--- config.mk ---
export PLATFORM = asap7
export DESIGN_NAME = dice_roller
export DESIGN_NICKNAME = d
export VERILOG_FILES = /design/src/rtl/dice_pkg.sv /design/src/rtl/button_conditioner.sv /design/src/rtl/dice_roller.sv
export SDC_FILE = /design/constraint.sdc
export NUM_CORES = 1
export LEC_CHECK = 0
export BUFFER_PORTS_ARGS = -buffer_cell BUFx2_ASAP7_75t_R
export CAP_MARGIN = 20
export CORE_MARGIN = 1.2
export CORE_UTILIZATION = 61
export CORNER = TC
export CTS_CLUSTER_DIAMETER = 40
export DETAILED_ROUTE_END_ITERATION = 8
export PLACE_DENSITY = 0.81
export SKIP_CTS_REPAIR_TIMING = 1
export SLEW_MARGIN = 30
export SYNTH_ARGS = -nofsm -noshare
export SYNTH_HDL_FRONTEND = slang
export SYNTH_SLANG_ARGS = --single-unit
--- constraint.sdc ---
# times in ps, capacitances in fF
create_clock -name clk -period 360 [get_ports clk]
set_clock_uncertainty 15 [all_clocks]
set_input_delay 36 -clock clk [delete_from_list [all_inputs] [get_ports clk]]
set_output_delay 36 -clock clk [all_outputs]
set_load 1 [all_outputs]
--- src/rtl/dice_pkg.sv ---
// Shared definitions for the dice roller.
// Holds the display codes that the HEX-digit decoders understand, the legal
// die value range, and the roller FSM state encoding.
package dice_pkg;

   localparam logic [7:0] DISP_BLANK = 8'd99;
   localparam logic [7:0] DISP_DASH  = 8'hBF;
   localparam logic [2:0] DIE_MIN    = 3'd1;
   localparam logic [2:0] DIE_MAX    = 3'd6;

   typedef enum logic [1:0] {
      IDLE,
      ROLLING,
      SHOW
   } state_t;

endpackage

--- src/rtl/button_conditioner.sv ---
// Roll push-button conditioner.
// Synchronizes the raw active-low button, debounces it and emits a one-cycle
// press pulse on each accepted 1->0 transition of the debounced level.
//   clk    : system clock
//   rst    : asynchronous active-high reset
//   btn_n  : raw asynchronous active-low button
//   press  : registered one-cycle pulse per accepted press
module button_conditioner #(
   parameter int DEBOUNCE_CYCLES = 500000
) (
   input  logic clk,
   input  logic rst,
   input  logic btn_n,
   output logic press
);

   localparam int CW = $clog2(DEBOUNCE_CYCLES + 1);
   localparam logic [CW-1:0] CNT_LOAD = CW'(DEBOUNCE_CYCLES - 1);

   logic          sync1;
   logic          sync2;
   logic          level;
   logic [CW-1:0] cnt;

   // Down-counter reloads whenever the synchronized input agrees with the
   // debounced level, so only an unbroken run of disagreeing cycles reaches 0.
   always_ff @(posedge clk or posedge rst) begin
      if (rst) begin
         sync1 <= 1'b1;
         sync2 <= 1'b1;
         level <= 1'b1;
         cnt   <= CNT_LOAD;
         press <= 1'b0;
      end else begin
         sync1 <= btn_n;
         sync2 <= sync1;
         press <= 1'b0;
         if (sync2 == level) begin
            cnt <= CNT_LOAD;
         end else if (cnt == '0) begin
            level <= sync2;
            cnt   <= CNT_LOAD;
            press <= ~sync2;
         end else begin
            cnt <= cnt - 1'b1;
         end
      end
   end

endmodule

--- src/rtl/dice_roller.sv ---
// Dice roller: conditions the roll button, animates a timed roll and settles
// two dice on values 1..6 for the HEX-digit decoders.
//   clk       : system clock
//   rst       : asynchronous active-high reset
//   roll_n    : raw active-low roll button
//   clr       : synchronous clean level, forces IDLE
//   die0_num  : display code for die 0 (1..6 or dash)
//   die1_num  : display code for die 1 (1..6 or dash)
//   rolling   : high while the animation runs
//   done      : one-cycle pulse when a roll settles
//
// state   | meaning
// IDLE    | no roll yet or cleared; both dice show the dash code
// ROLLING | animation running; dice relatched from entropy every tick
// SHOW    | roll settled; dice held until the next press
module dice_roller
   import dice_pkg::*;
#(
   parameter int TICK_DIV        = 5000000,
   parameter int ROLL_TICKS      = 20,
   parameter int DEBOUNCE_CYCLES = 500000
) (
   input  logic       clk,
   input  logic       rst,
   input  logic       roll_n,
   input  logic       clr,
   output logic [7:0] die0_num,
   output logic [7:0] die1_num,
   output logic       rolling,
   output logic       done
);

   localparam int TW = $clog2(TICK_DIV);
   localparam int RW = $clog2(ROLL_TICKS + 1);
   localparam logic [TW-1:0] TICK_LAST = TW'(TICK_DIV - 1);
   localparam logic [RW-1:0] ROLL_LOAD = RW'(ROLL_TICKS);

   state_t        state;
   state_t        state_nxt;
   logic          press;
   logic [2:0]    c0;
   logic [2:0]    c1;
   logic [TW-1:0] tick_cnt;
   logic [TW-1:0] tick_nxt;
   logic [RW-1:0] remaining;
   logic [RW-1:0] rem_nxt;
   logic [7:0]    die0_nxt;
   logic [7:0]    die1_nxt;
   logic          done_nxt;
   logic          tick;
   logic          settle;

   button_conditioner #(
      .DEBOUNCE_CYCLES(DEBOUNCE_CYCLES)
   ) u_btn (
      .clk   (clk),
      .rst   (rst),
      .btn_n (roll_n),
      .press (press)
   );

   // Free-running entropy: the press instant relative to these counters is
   // what makes the outcome unpredictable to the player.
   always_ff @(posedge clk or posedge rst) begin
      if (rst) begin
         c0 <= DIE_MIN;
         c1 <= DIE_MIN;
      end else begin
         c0 <= (c0 == DIE_MAX) ? DIE_MIN : c0 + 3'd1;
         if (c0 == DIE_MAX) begin
            c1 <= (c1 == DIE_MAX) ? DIE_MIN : c1 + 3'd1;
         end
      end
   end

   assign tick    = (state == ROLLING) && (tick_cnt == TICK_LAST);
   assign settle  = tick && (remaining == RW'(1));
   assign rolling = (state == ROLLING);

   always_ff @(posedge clk or posedge rst) begin
      if (rst) begin
         state <= IDLE;
      end else begin
         state <= state_nxt;
      end
   end

   always_comb begin
      state_nxt = state;
      if (clr) begin
         state_nxt = IDLE;
      end else begin
         case (state)
            IDLE:    if (press)  state_nxt = ROLLING;
            ROLLING: if (settle) state_nxt = SHOW;
            SHOW:    if (press)  state_nxt = ROLLING;
            default:             state_nxt = IDLE;
         endcase
      end
   end

   // Next values of the registered outputs and roll timers. The IDLE branch
   // comes first so clr also swallows a coincident settle and its done.
   always_comb begin
      die0_nxt = die0_num;
      die1_nxt = die1_num;
      tick_nxt = tick_cnt;
      rem_nxt  = remaining;
      done_nxt = 1'b0;
      if (state_nxt == IDLE) begin
         die0_nxt = DISP_DASH;
         die1_nxt = DISP_DASH;
         tick_nxt = '0;
         rem_nxt  = '0;
      end else if (state != ROLLING && state_nxt == ROLLING) begin
         die0_nxt = {5'd0, c0};
         die1_nxt = {5'd0, c1};
         tick_nxt = '0;
         rem_nxt  = ROLL_LOAD;
      end else if (state == ROLLING) begin
         if (tick) begin
            die0_nxt = {5'd0, c0};
            die1_nxt = {5'd0, c1};
            tick_nxt = '0;
            rem_nxt  = remaining - 1'b1;
            done_nxt = settle;
         end else begin
            tick_nxt = tick_cnt + 1'b1;
         end
      end
   end

   always_ff @(posedge clk or posedge rst) begin
      if (rst) begin
         die0_num  <= DISP_DASH;
         die1_num  <= DISP_DASH;
         tick_cnt  <= '0;
         remaining <= '0;
         done      <= 1'b0;
      end else begin
         die0_num  <= die0_nxt;
         die1_num  <= die1_nxt;
         tick_cnt  <= tick_nxt;
         remaining <= rem_nxt;
         done      <= done_nxt;
      end
   end

endmodule

==> run metrics, run 1 <==
CTS Sinks 67; sequential share of power 46.3%; CP startpoint kind flop; Vias/cell 6.83; ys flop type DFFASRHQNx1; Fin. Hold Viols 0; pin count of the biggest net entering global routing 54; GRT overflow 0; Max Freq 2.86 GHz; ANT nets after route 0; GRT Total Usage between 7 and 8%; H-tree Lvls 3; CTS Buf Count 9; first-pass GRT wire length approximately 1400 um; Arrival @ worst endpoint 383 ps; YS warnings 1; DP HPWL 593 um; Die Y 11.6 um; Final setup viols 0; router iterations before antenna repair 4; die area 134 sq um; DR top layer M5; Net Sw Frac 31.3%; Worst Hold Class input port to flop; share of cells above drive strength 1 31.7%; area grow syn2layout 15.9%; post-synth top area share 49.2%; unrepaired setup endpoints after global routing no; Routed M2 length a little over 300 um; power share of the combinational group 5.7%; area post-placement 57.0 sq um; most frequent cells in the layout 67 x DFFASRHQNx1, 67 x TIEHIx1, 39 x BUFx2; Seq cells post-synth 67; drt wl/cell approximately 1.7 um; clock-pin slew of the registers on the worst-case setup and hold paths 36 ps; P_int 0.211 mW; Syn Inst Count 332; Synth area leaders DFFASRHQNx1 49%, XNOR2x2 4.7%, OAI21x1 4.3%; Hold Path Stages 4; Skew-Pair Late Insertion Delay 64 ps; R2R depth 6; Max Cap Viol 0; Setup CP Type flop to flop; synthesized area 51.6 sq um; number of port buffers 19; DRT iter0 DRCs 116; Final #Nets 438; asr flop ratio synth 100%; peak supply drop 1830 uV; CP Max Fanout 24; # DRC 0; leading area contributor after synthesis DFFASRHQNx1; Least-Margin Pin Slew 99.4 ps; die width 11.6 um; antenna cells 0; Worst Path Required 393 ps; Seq/Total Area, Yosys 49.2%; Final Cycle Share 97.2%; final instance area 59.8 sq um; crit path capture type flop; standard-cell row count 33; Routed WL 837 um; clk root buf BUFx2; M3 wire len 444 um; setup_tns 0 ps; Clock power frac 48.0%; CTS tree done; Leak roughly 46 nW; fill count 387; vias in the first global route around 3100; IO Pins 22; WL M4 between 60 and 70 um; core area 81.3 sq um; min Tclk post-route 350 ps; net switching power figure 0.0964 mW; Vias 3451; routability congestion estimate about 0.55; Mapped Avg Cell Area 0.155 sq um; post-synthesis cell type count 33; status finished, final reports clean; initial core utilization 63.4%; Pins Over Slew Limit 0; power density of the placed cells 5150 nW/um^2; slew margin rel. between 60% and 70%; CTS max path bufs 2
final cells by class:
class	instances	area [sq um]	share of cell area, %
inverter	31	1.37	2.29
sequential	67	25.4	42.5
clock inverter	4	0.350	0.585
tie	69	3.02	5.05
tap	66	1.92	3.22
timing repair buffer	43	3.38	5.66
clock buffer	12	1.27	2.12
multi-input combinational	213	23.1	38.6
per-stage QoR:
| step | util (%) | hold slack, ps | cells | setup slack, ps | total power [mW] |
|---|---|---|---|---|---|
| 2_1_floorplan | - | 10.6 | 399 | 14.5 | 0.161 |
| 3_3_place_gp | 70.1 | 26.4 | 474 | 19.6 | 0.163 |
| 3_5_place_dp | 70.1 | 26.6 | 474 | 13.0 | 0.163 |
| 4_1_cts | 72.1 | -50.5 | 490 | 3.14 | 0.307 |
| 5_1_grt | 73.5 | 10.3 | 505 | 3.38 | 0.317 |
| 6_report | 73.5 | 11.6 | 505 | 9.94 | 0.308 |
path summary, 6_finish.rpt:
path | startpoint | endpoint | slack, ps
max | tick_cnt[2] | tick_cnt[11] | 10
min | clr | done | 12
max reg2reg | tick_cnt[2] | tick_cnt[11] | 10
min reg2reg | u_btn.sync1 | u_btn.sync2 | 28
max in group asynchronous | rst | die1_num[5] | 201
min in group asynchronous | rst | u_btn.cnt[4] | 19
synth_stat cells, types with 2 or more instances:
cell,instances
AND5x1,7
AO21x1,7
OR2x2,16
OR3x1,17
INVx1,31
OR4x1,8
AND4x1,19
OA21x2,8
AO32x1,2
XNOR2x2,15
AND5x2,2
AOI21x1,13
DFFASRHQNx1,67
NAND2x1,6
OA211x2,15
OAI21x1,19
XOR2x2,5
NOR2x1,9
AND3x1,22
AND2x2,16
BUFx2,16
flip-flops by register name (all words and copies together), names as in the netlist:
signal	count
u_btn.cnt	19
c1	3
die1_num	4
c0	3
u_btn.press	1
u_btn.sync2	1
die0_num	3
u_btn.level	1
done	1
u_btn.sync1	1
tick_cnt	23
remaining	5
state	2
power groups by stage:
| stage | Combinational [mW] | Clock, mW | Sequential (mW) |
|---|---|---|---|
| 2_1_floorplan | 0.0133 | 0 | 0.148 |
| 3_3_place_gp | 0.0152 | 0 | 0.148 |
| 3_5_place_dp | 0.0153 | 0 | 0.148 |
| 4_1_cts | 0.0153 | 0.149 | 0.142 |
| 5_1_grt | 0.0189 | 0.156 | 0.142 |
| 6_report | 0.0175 | 0.148 | 0.142 |
layer usage:
| layer | vias to the layer above | global-route usage [%] |
|---|---|---|
| M1 | 1298 | - |
| M2 | 1934 | 18.0 |
| M3 | 190 | 16.0 |
| M4 | 29 | 1.82 |
| M5 | 0 | 2.52 |
| M6 | 0 | 0 |
| M7 | - | 0 |
cell families after synthesis:
kind of cell	Yosys count	share of synthesized area, %
xor gates and xnor gates	20	6.22
AOI/OAI and AO/OA	67	14.8
buffers and inverters	50	5.85
other	2	0.170
and+or+nand+nor	126	23.7
DFF	67	49.2
worst max-delay path, cell delays in order, from the launching register on:
cell and delay [ps]:
DFFASRHQNx1 72, OR4x1 55, OR3x1 46, OR4x1 42, BUFx3 40, XNOR2x2 39, AND2x2 19
(Power assumes the default switching activity.)
==> inputs of run 2 (changes only) <==
--- a/config.mk
+++ b/config.mk
@@ -8,11 +8,12 @@
 export BUFFER_PORTS_ARGS = -buffer_cell BUFx2_ASAP7_75t_R
 export CAP_MARGIN = 20
 export CORE_MARGIN = 1.2
-export CORE_UTILIZATION = 61
+export CORE_UTILIZATION = 60
 export CORNER = TC
 export CTS_CLUSTER_DIAMETER = 40
 export DETAILED_ROUTE_END_ITERATION = 8
-export PLACE_DENSITY = 0.81
+export GPL_TIMING_DRIVEN = 0
+export PLACE_DENSITY = 0.8
 export SKIP_CTS_REPAIR_TIMING = 1
 export SLEW_MARGIN = 30
 export SYNTH_ARGS = -nofsm -noshare
==> run 2 against run 1 <==
Register-to-register slack worse by 2 ps. Utilization rose by 1.1 points. Maximum frequency down 0.58%. Sequential power about the same. Wire length is 1.8% higher. Non-clock buffer count grew 9. Design area rose by 2.1%. Via count fell by 0.61%. Combinational power increased by 15%. Critical path type unchanged.
==> run metrics, run 2 (synthesized netlist as in run 1, its figures left out) <==
Max Freq 2.84 GHz; Clock power frac 47.4%; sequential share of power about 46%; area post-placement approximately 59 sq um; biggest regs tick_cnt x23, u_btn.cnt x19, remaining x5; ANT nets after route 0; clk root buf BUFx2; Net Sw Frac 31.5%; Pins Over Slew Limit 0; Reg with most FFs tick_cnt; P_int 0.212 mW; R2R depth 7; net switching power figure slightly below 0.1 mW; CTS tree done; CP startpoint kind flop; # DRC 0; R2R Setup Slk 8 ps; Arrival @ worst endpoint between 300 and 400 ps; standard-cell row count 33; routability congestion estimate 0.565; most frequent cells in the layout 67 x DFFASRHQNx1, 67 x TIEHIx1, 55 x BUFx2; antenna cells 0; power share of the combinational group 6.6%; GRT overflow 0; die area 136 sq um; Setup CP Type flop to flop; DP HPWL 631 um; Hold Path Stages 4; max reg flops 23; Vias/cell 6.67; peak supply drop 1870 uV; Least-Margin Pin Slew around 63 ps; min Tclk post-route ~350 ps; Routed M2 length a little over 300 um; RR Endpoint tick_cnt[13]; Final setup viols 0; pin count of the biggest net entering global routing 22; M3 wire len 452 um; fill count 402; first-pass GRT wire length between 1000 and 1500 um; status finished, final reports clean; CTS Buf Count 9; die width 11.7 um; WL M4 roughly 67 um; reg2reg start tick_cnt[0]; GRT Total Usage 7.99%; final instance area about 60 sq um; area grow syn2layout 18.3%; worst setup margin 7.91 ps; Final Cycle Share 97.8%; Max Cap Viol 0; Worst Path Required 391 ps; drt wl/cell 1.66 um; crit path capture type flop; setup slack at placement between 15 and 20 ps; initial core utilization 63.1%; Leak 48.1 nW; H-tree Lvls 3; vias in the first global route 3194; Die Y 11.7 um; Skew-Pair Late Insertion Delay between 60 and 70 ps; router iterations before antenna repair 4; DRT iter0 DRCs 98; share of cells above drive strength 1 33.0%; Final #Nets approximately 450; Vias 3430; IO Pins 22; unrepaired setup endpoints after global routing no; power density of the placed cells 5060 nW/um^2; Fin. Hold Viols 0; Routed WL 852 um; slew margin rel. 80.2%; Hold EP done; hold path start clr; CP Max Fanout 10; Worst Hold Class input port to flop; core area 81.8 sq um; CTS max path bufs 2; setup_tns 0 ps; number of port buffers 19; CTS Sinks between 60 and 70; clock-pin slew of the registers on the worst-case setup and hold paths 35 ps
run 2: per-stage QoR:
stage | total power, mW | cells | hold slack (ps) | utilization [%]
after global placement | 0.163 | 484 | 26.5 | 70.7
after detailed placement | 0.166 | 487 | 26.5 | 71.7
after CTS | 0.308 | 503 | -47.6 | 73.7
after floorplan | 0.161 | 399 | 10.6 | -
after global routing | 0.318 | 514 | 9.67 | 74.6
final | 0.309 | 514 | 12.6 | 74.6
run 2: area by class of cell:
class	instances	area (sq um)	share of cell area, %
Timing Repair Buffer	33	2.97	4.87
Tap cell	66	1.92	3.15
Clock buffer	12	1.24	2.03
Buffer	19	1.66	2.72
Sequential cell	67	25.4	41.6
Clock inverter	4	0.365	0.597
Multi-Input combinational cell	213	23.1	37.8
Tie cell	69	3.02	4.94
Inverter	31	1.39	2.27
run 2: worst max-delay path: stages (launching register included):
cell and delay, ps:
DFFASRHQNx1 83, OR4x1 57, OR3x1 46, OR4x1 44
BUFx6f 24, BUFx12f 22, OAI21x1 13, OA211x2 28
run 2: worst max path at each step:
stage | start | to | slack (ps) | depth (start not counted)
2_1_floorplan | rst | c0[0] | 15 | 1
3_3_place_gp | rst | u_btn.cnt[18] | -65 | 2
3_5_place_dp | tick_cnt[0] | tick_cnt[13] | 17 | 7
4_1_cts | tick_cnt[0] | tick_cnt[13] | 10 | 7
5_1_grt | tick_cnt[0] | tick_cnt[13] | 2 | 7
6_report | tick_cnt[0] | tick_cnt[13] | 8 | 7
run 2: power groups by stage:
| stage | registers [mW] | clock network [mW] | logic (mW) |
|---|---|---|---|
| floorplan | 0.148 | 0 | 0.0133 |
| global placement | 0.148 | 0 | 0.0152 |
| detailed placement | 0.148 | 0 | 0.0182 |
| CTS | 0.142 | 0.147 | 0.0182 |
| global route | 0.142 | 0.154 | 0.0219 |
| finish | 0.142 | 0.146 | 0.0202 |
run 2: layer usage:
metal | track usage [%] | up-vias | share of wire (%)
M1 | - | 1316 | -
M7 | 0 | - | 0
M2 | 18.3 | 1889 | 36
M3 | 16.4 | 188 | 53
M6 | 0 | 0 | 0
M4 | 1.71 | 37 | 7.9
M5 | 2.52 | 0 | 2.8
==> inputs of run 3 (changes only) <==
--- a/config.mk
+++ b/config.mk
@@ -11,11 +11,15 @@
 export CORE_UTILIZATION = 60
 export CORNER = TC
 export CTS_CLUSTER_DIAMETER = 40
+export CTS_CLUSTER_SIZE = 10
 export DETAILED_ROUTE_END_ITERATION = 8
 export GPL_TIMING_DRIVEN = 0
 export PLACE_DENSITY = 0.8
+export REMOVE_ABC_BUFFERS = 1
 export SKIP_CTS_REPAIR_TIMING = 1
 export SLEW_MARGIN = 30
 export SYNTH_ARGS = -nofsm -noshare
 export SYNTH_HDL_FRONTEND = slang
+export SYNTH_HIERARCHICAL = 1
+export SYNTH_MINIMUM_KEEP_SIZE = 0
 export SYNTH_SLANG_ARGS = --single-unit
==> run 3 against run 2 <==
Clock-buffer cell count increased by 1. Sequential power barely moved. Setup slack worse by 6.9 ps. Critical path type unchanged. Maximum frequency decreased by 1.9%. Total power decreased by 4.1%. Clock power down 8%. Design area fell by 2.4%.
==> run metrics, run 3 <==
Net Sw Frac a little under a third; pin count of the biggest net entering global routing 33; Worst Path Required 392 ps; clk root buf BUFx2; ys flop type DFFASRHQNx1; routability congestion estimate 0.551; Skew-Pair Late Insertion Delay 64 ps; Critical Path Max Stage Delay 84 ps; GRT Total Usage under 10%; GRT overflow 0; sequential share of power roughly half; most frequent cell after synthesis DFFASRHQNx1; Least-Margin Pin Slew 81.9 ps; biggest regs tick_cnt x23, u_btn/cnt x19, remaining x5; Die Y 11.6 um; share of cells above drive strength 1 around 34%; CTS max path bufs 2; unrepaired setup endpoints after global routing yes; Slowest cell on crit path DFFASRHQNx1; router iterations before antenna repair 4; power share of the combinational group 6.4%; Clock power frac 45.5%; power density of the placed cells roughly 5000 nW/um^2; clock-pin slew of the registers on the worst-case setup and hold paths 35 ps; P_int ~0.20 mW; Vias/cell 6.50; core area 81.3 sq um; Synth area leaders DFFASRHQNx1 50%, XNOR2x2 5.4%, AND3x1 3.8%; crit path capture type flop; worst setup margin 0.971 ps; Post-synth top cells 67 x DFFASRHQNx1, 34 x INVx1, 22 x AND3x1; dpl cells 469; CP startpoint kind flop; Hold WS 2.75 ps; CTS Buf Count 9; most frequent cells in the layout 67 x DFFASRHQNx1, 67 x TIEHIx1, 39 x BUFx2; CTS Sinks 67; YS warnings 33; Pins Over Slew Limit 0; standard-cell row count 33; Seq/Total Area, Yosys about half; initial core utilization 62.2%; post-synthesis cell type count 34; Final #Nets 440; number of port buffers 19; CP cell instances OR4x1, OR4x1, OR4x1, OR3x1, XOR2x2, AND2x2; Vias 3293; Fin. Hold Viols 0; Worst Hold Class input port to flop; Max Cap Viol 0; Setup CP Type flop to flop; setup_tns 0 ps; DRT iter0 DRCs 109; Leak approximately 48 nW; ANT nets after route 0; first-pass GRT wire length roughly 1300 um; Power, Total 0.296 mW; Reg with most FFs tick_cnt; CP Max Fanout 6; Mapped Avg Cell Area 0.152 sq um; area grow syn2layout 17.8%; drt wl/cell 1.56 um; post-layout util 73.3%; # DRC 0; Seq cells post-synth 67; die width 11.6 um; peak supply drop 1790 uV; final instance area 59.6 sq um; Routed WL between 700 and 800 um; post-synth top area share 50.2%; die area 134 sq um; min Tclk post-route around 360 ps; status finished, final reports clean; Final Cycle Share 99.7%; area post-placement between 50 and 60 sq um; synthesized area 50.6 sq um; slew margin rel. 74.4%; max reg flops 23; asr flop ratio synth 100%; antenna cells 0; Non-Filler Instances 507; setup slack at placement -73.8 ps; vias in the first global route 2989; Syn Inst Count 333; Arrival @ worst endpoint just under 400 ps; CTS tree done; Final setup viols 0; net switching power figure 0.0937 mW; CP dominant cell by count OR4x1; DP HPWL 556 um; Max Freq 2.79 GHz; H-tree Lvls 3; leading area contributor after synthesis DFFASRHQNx1; IO Pins 22
[run 3: changes by cell type after synthesis, moves of 10 or more]
cell	before	now
OAI21x1	19	9
NAND2x1	6	17
AO21x1	7	17
OA211x2	15	1
AND4x1	19	6
[run 3: routing by layer]
metal | GRT usage, % | part of all wire (%) | wire, um
M7 | 0 | 0 | 0
M6 | 0 | 0 | 0
M5 | 3.05 | 3.4 | 27
M4 | 1.66 | 7.7 | 61
M3 | 14.7 | 53 | 415
M2 | 17.1 | 36 | 284
[run 3: power groups by stage]
| stage | logic (mW) | clock network, mW | registers, mW |
|---|---|---|---|
| 6_report | 0.0190 | 0.135 | 0.143 |
| 5_1_grt | 0.0206 | 0.142 | 0.143 |
| 4_1_cts | 0.0172 | 0.135 | 0.143 |
| 3_5_place_dp | 0.0171 | 0 | 0.148 |
| 3_3_place_gp | 0.0144 | 0 | 0.148 |
| 2_1_floorplan | 0.0126 | 0 | 0.148 |
[run 3: layout make-up]
type,instances,area (sq um)
Inverter,34,1.50
Multi-Input combinational cell,210,22.2
Clock inverter,3,0.248
Timing Repair Buffer,45,4.14
Tap cell,66,1.92
Fill cell,385,21.7
Clock buffer,13,1.18
Sequential cell,67,25.4
Tie cell,69,3.02
[run 3: path summary, 6_finish.rpt]
kind	depth (start not counted)	slack [ps]	to	start
setup / recovery	6	1	tick_cnt[20]	tick_cnt[10]
setup reg to reg	6	1	tick_cnt[20]	tick_cnt[10]
hold / removal	4	3	remaining[2]	clr
max in group asynchronous	6	231	u_btn/cnt[4]	rst
hold reg to reg	1	30	u_btn/sync2	u_btn/sync1
min in group asynchronous	5	18	u_btn/cnt[9]	rst
[run 3: cell families after synthesis]
family,count (synthesis),share of synthesized area (%)
compound gates,53,11.2
other cells,3,0.259
buf+inv,53,5.82
simple gates,134,25.2
flops,67,50.2
xor+xnor,23,7.29
[run 3: worst max-delay path, delay by kind of cell, from the launching register on]
| family | cells | cell delay, ps |
|---|---|---|
| and+or+nand+nor | 5 | 206 |
| DFF | 1 | 84 |
| xor gates and xnor gates | 1 | 37 |
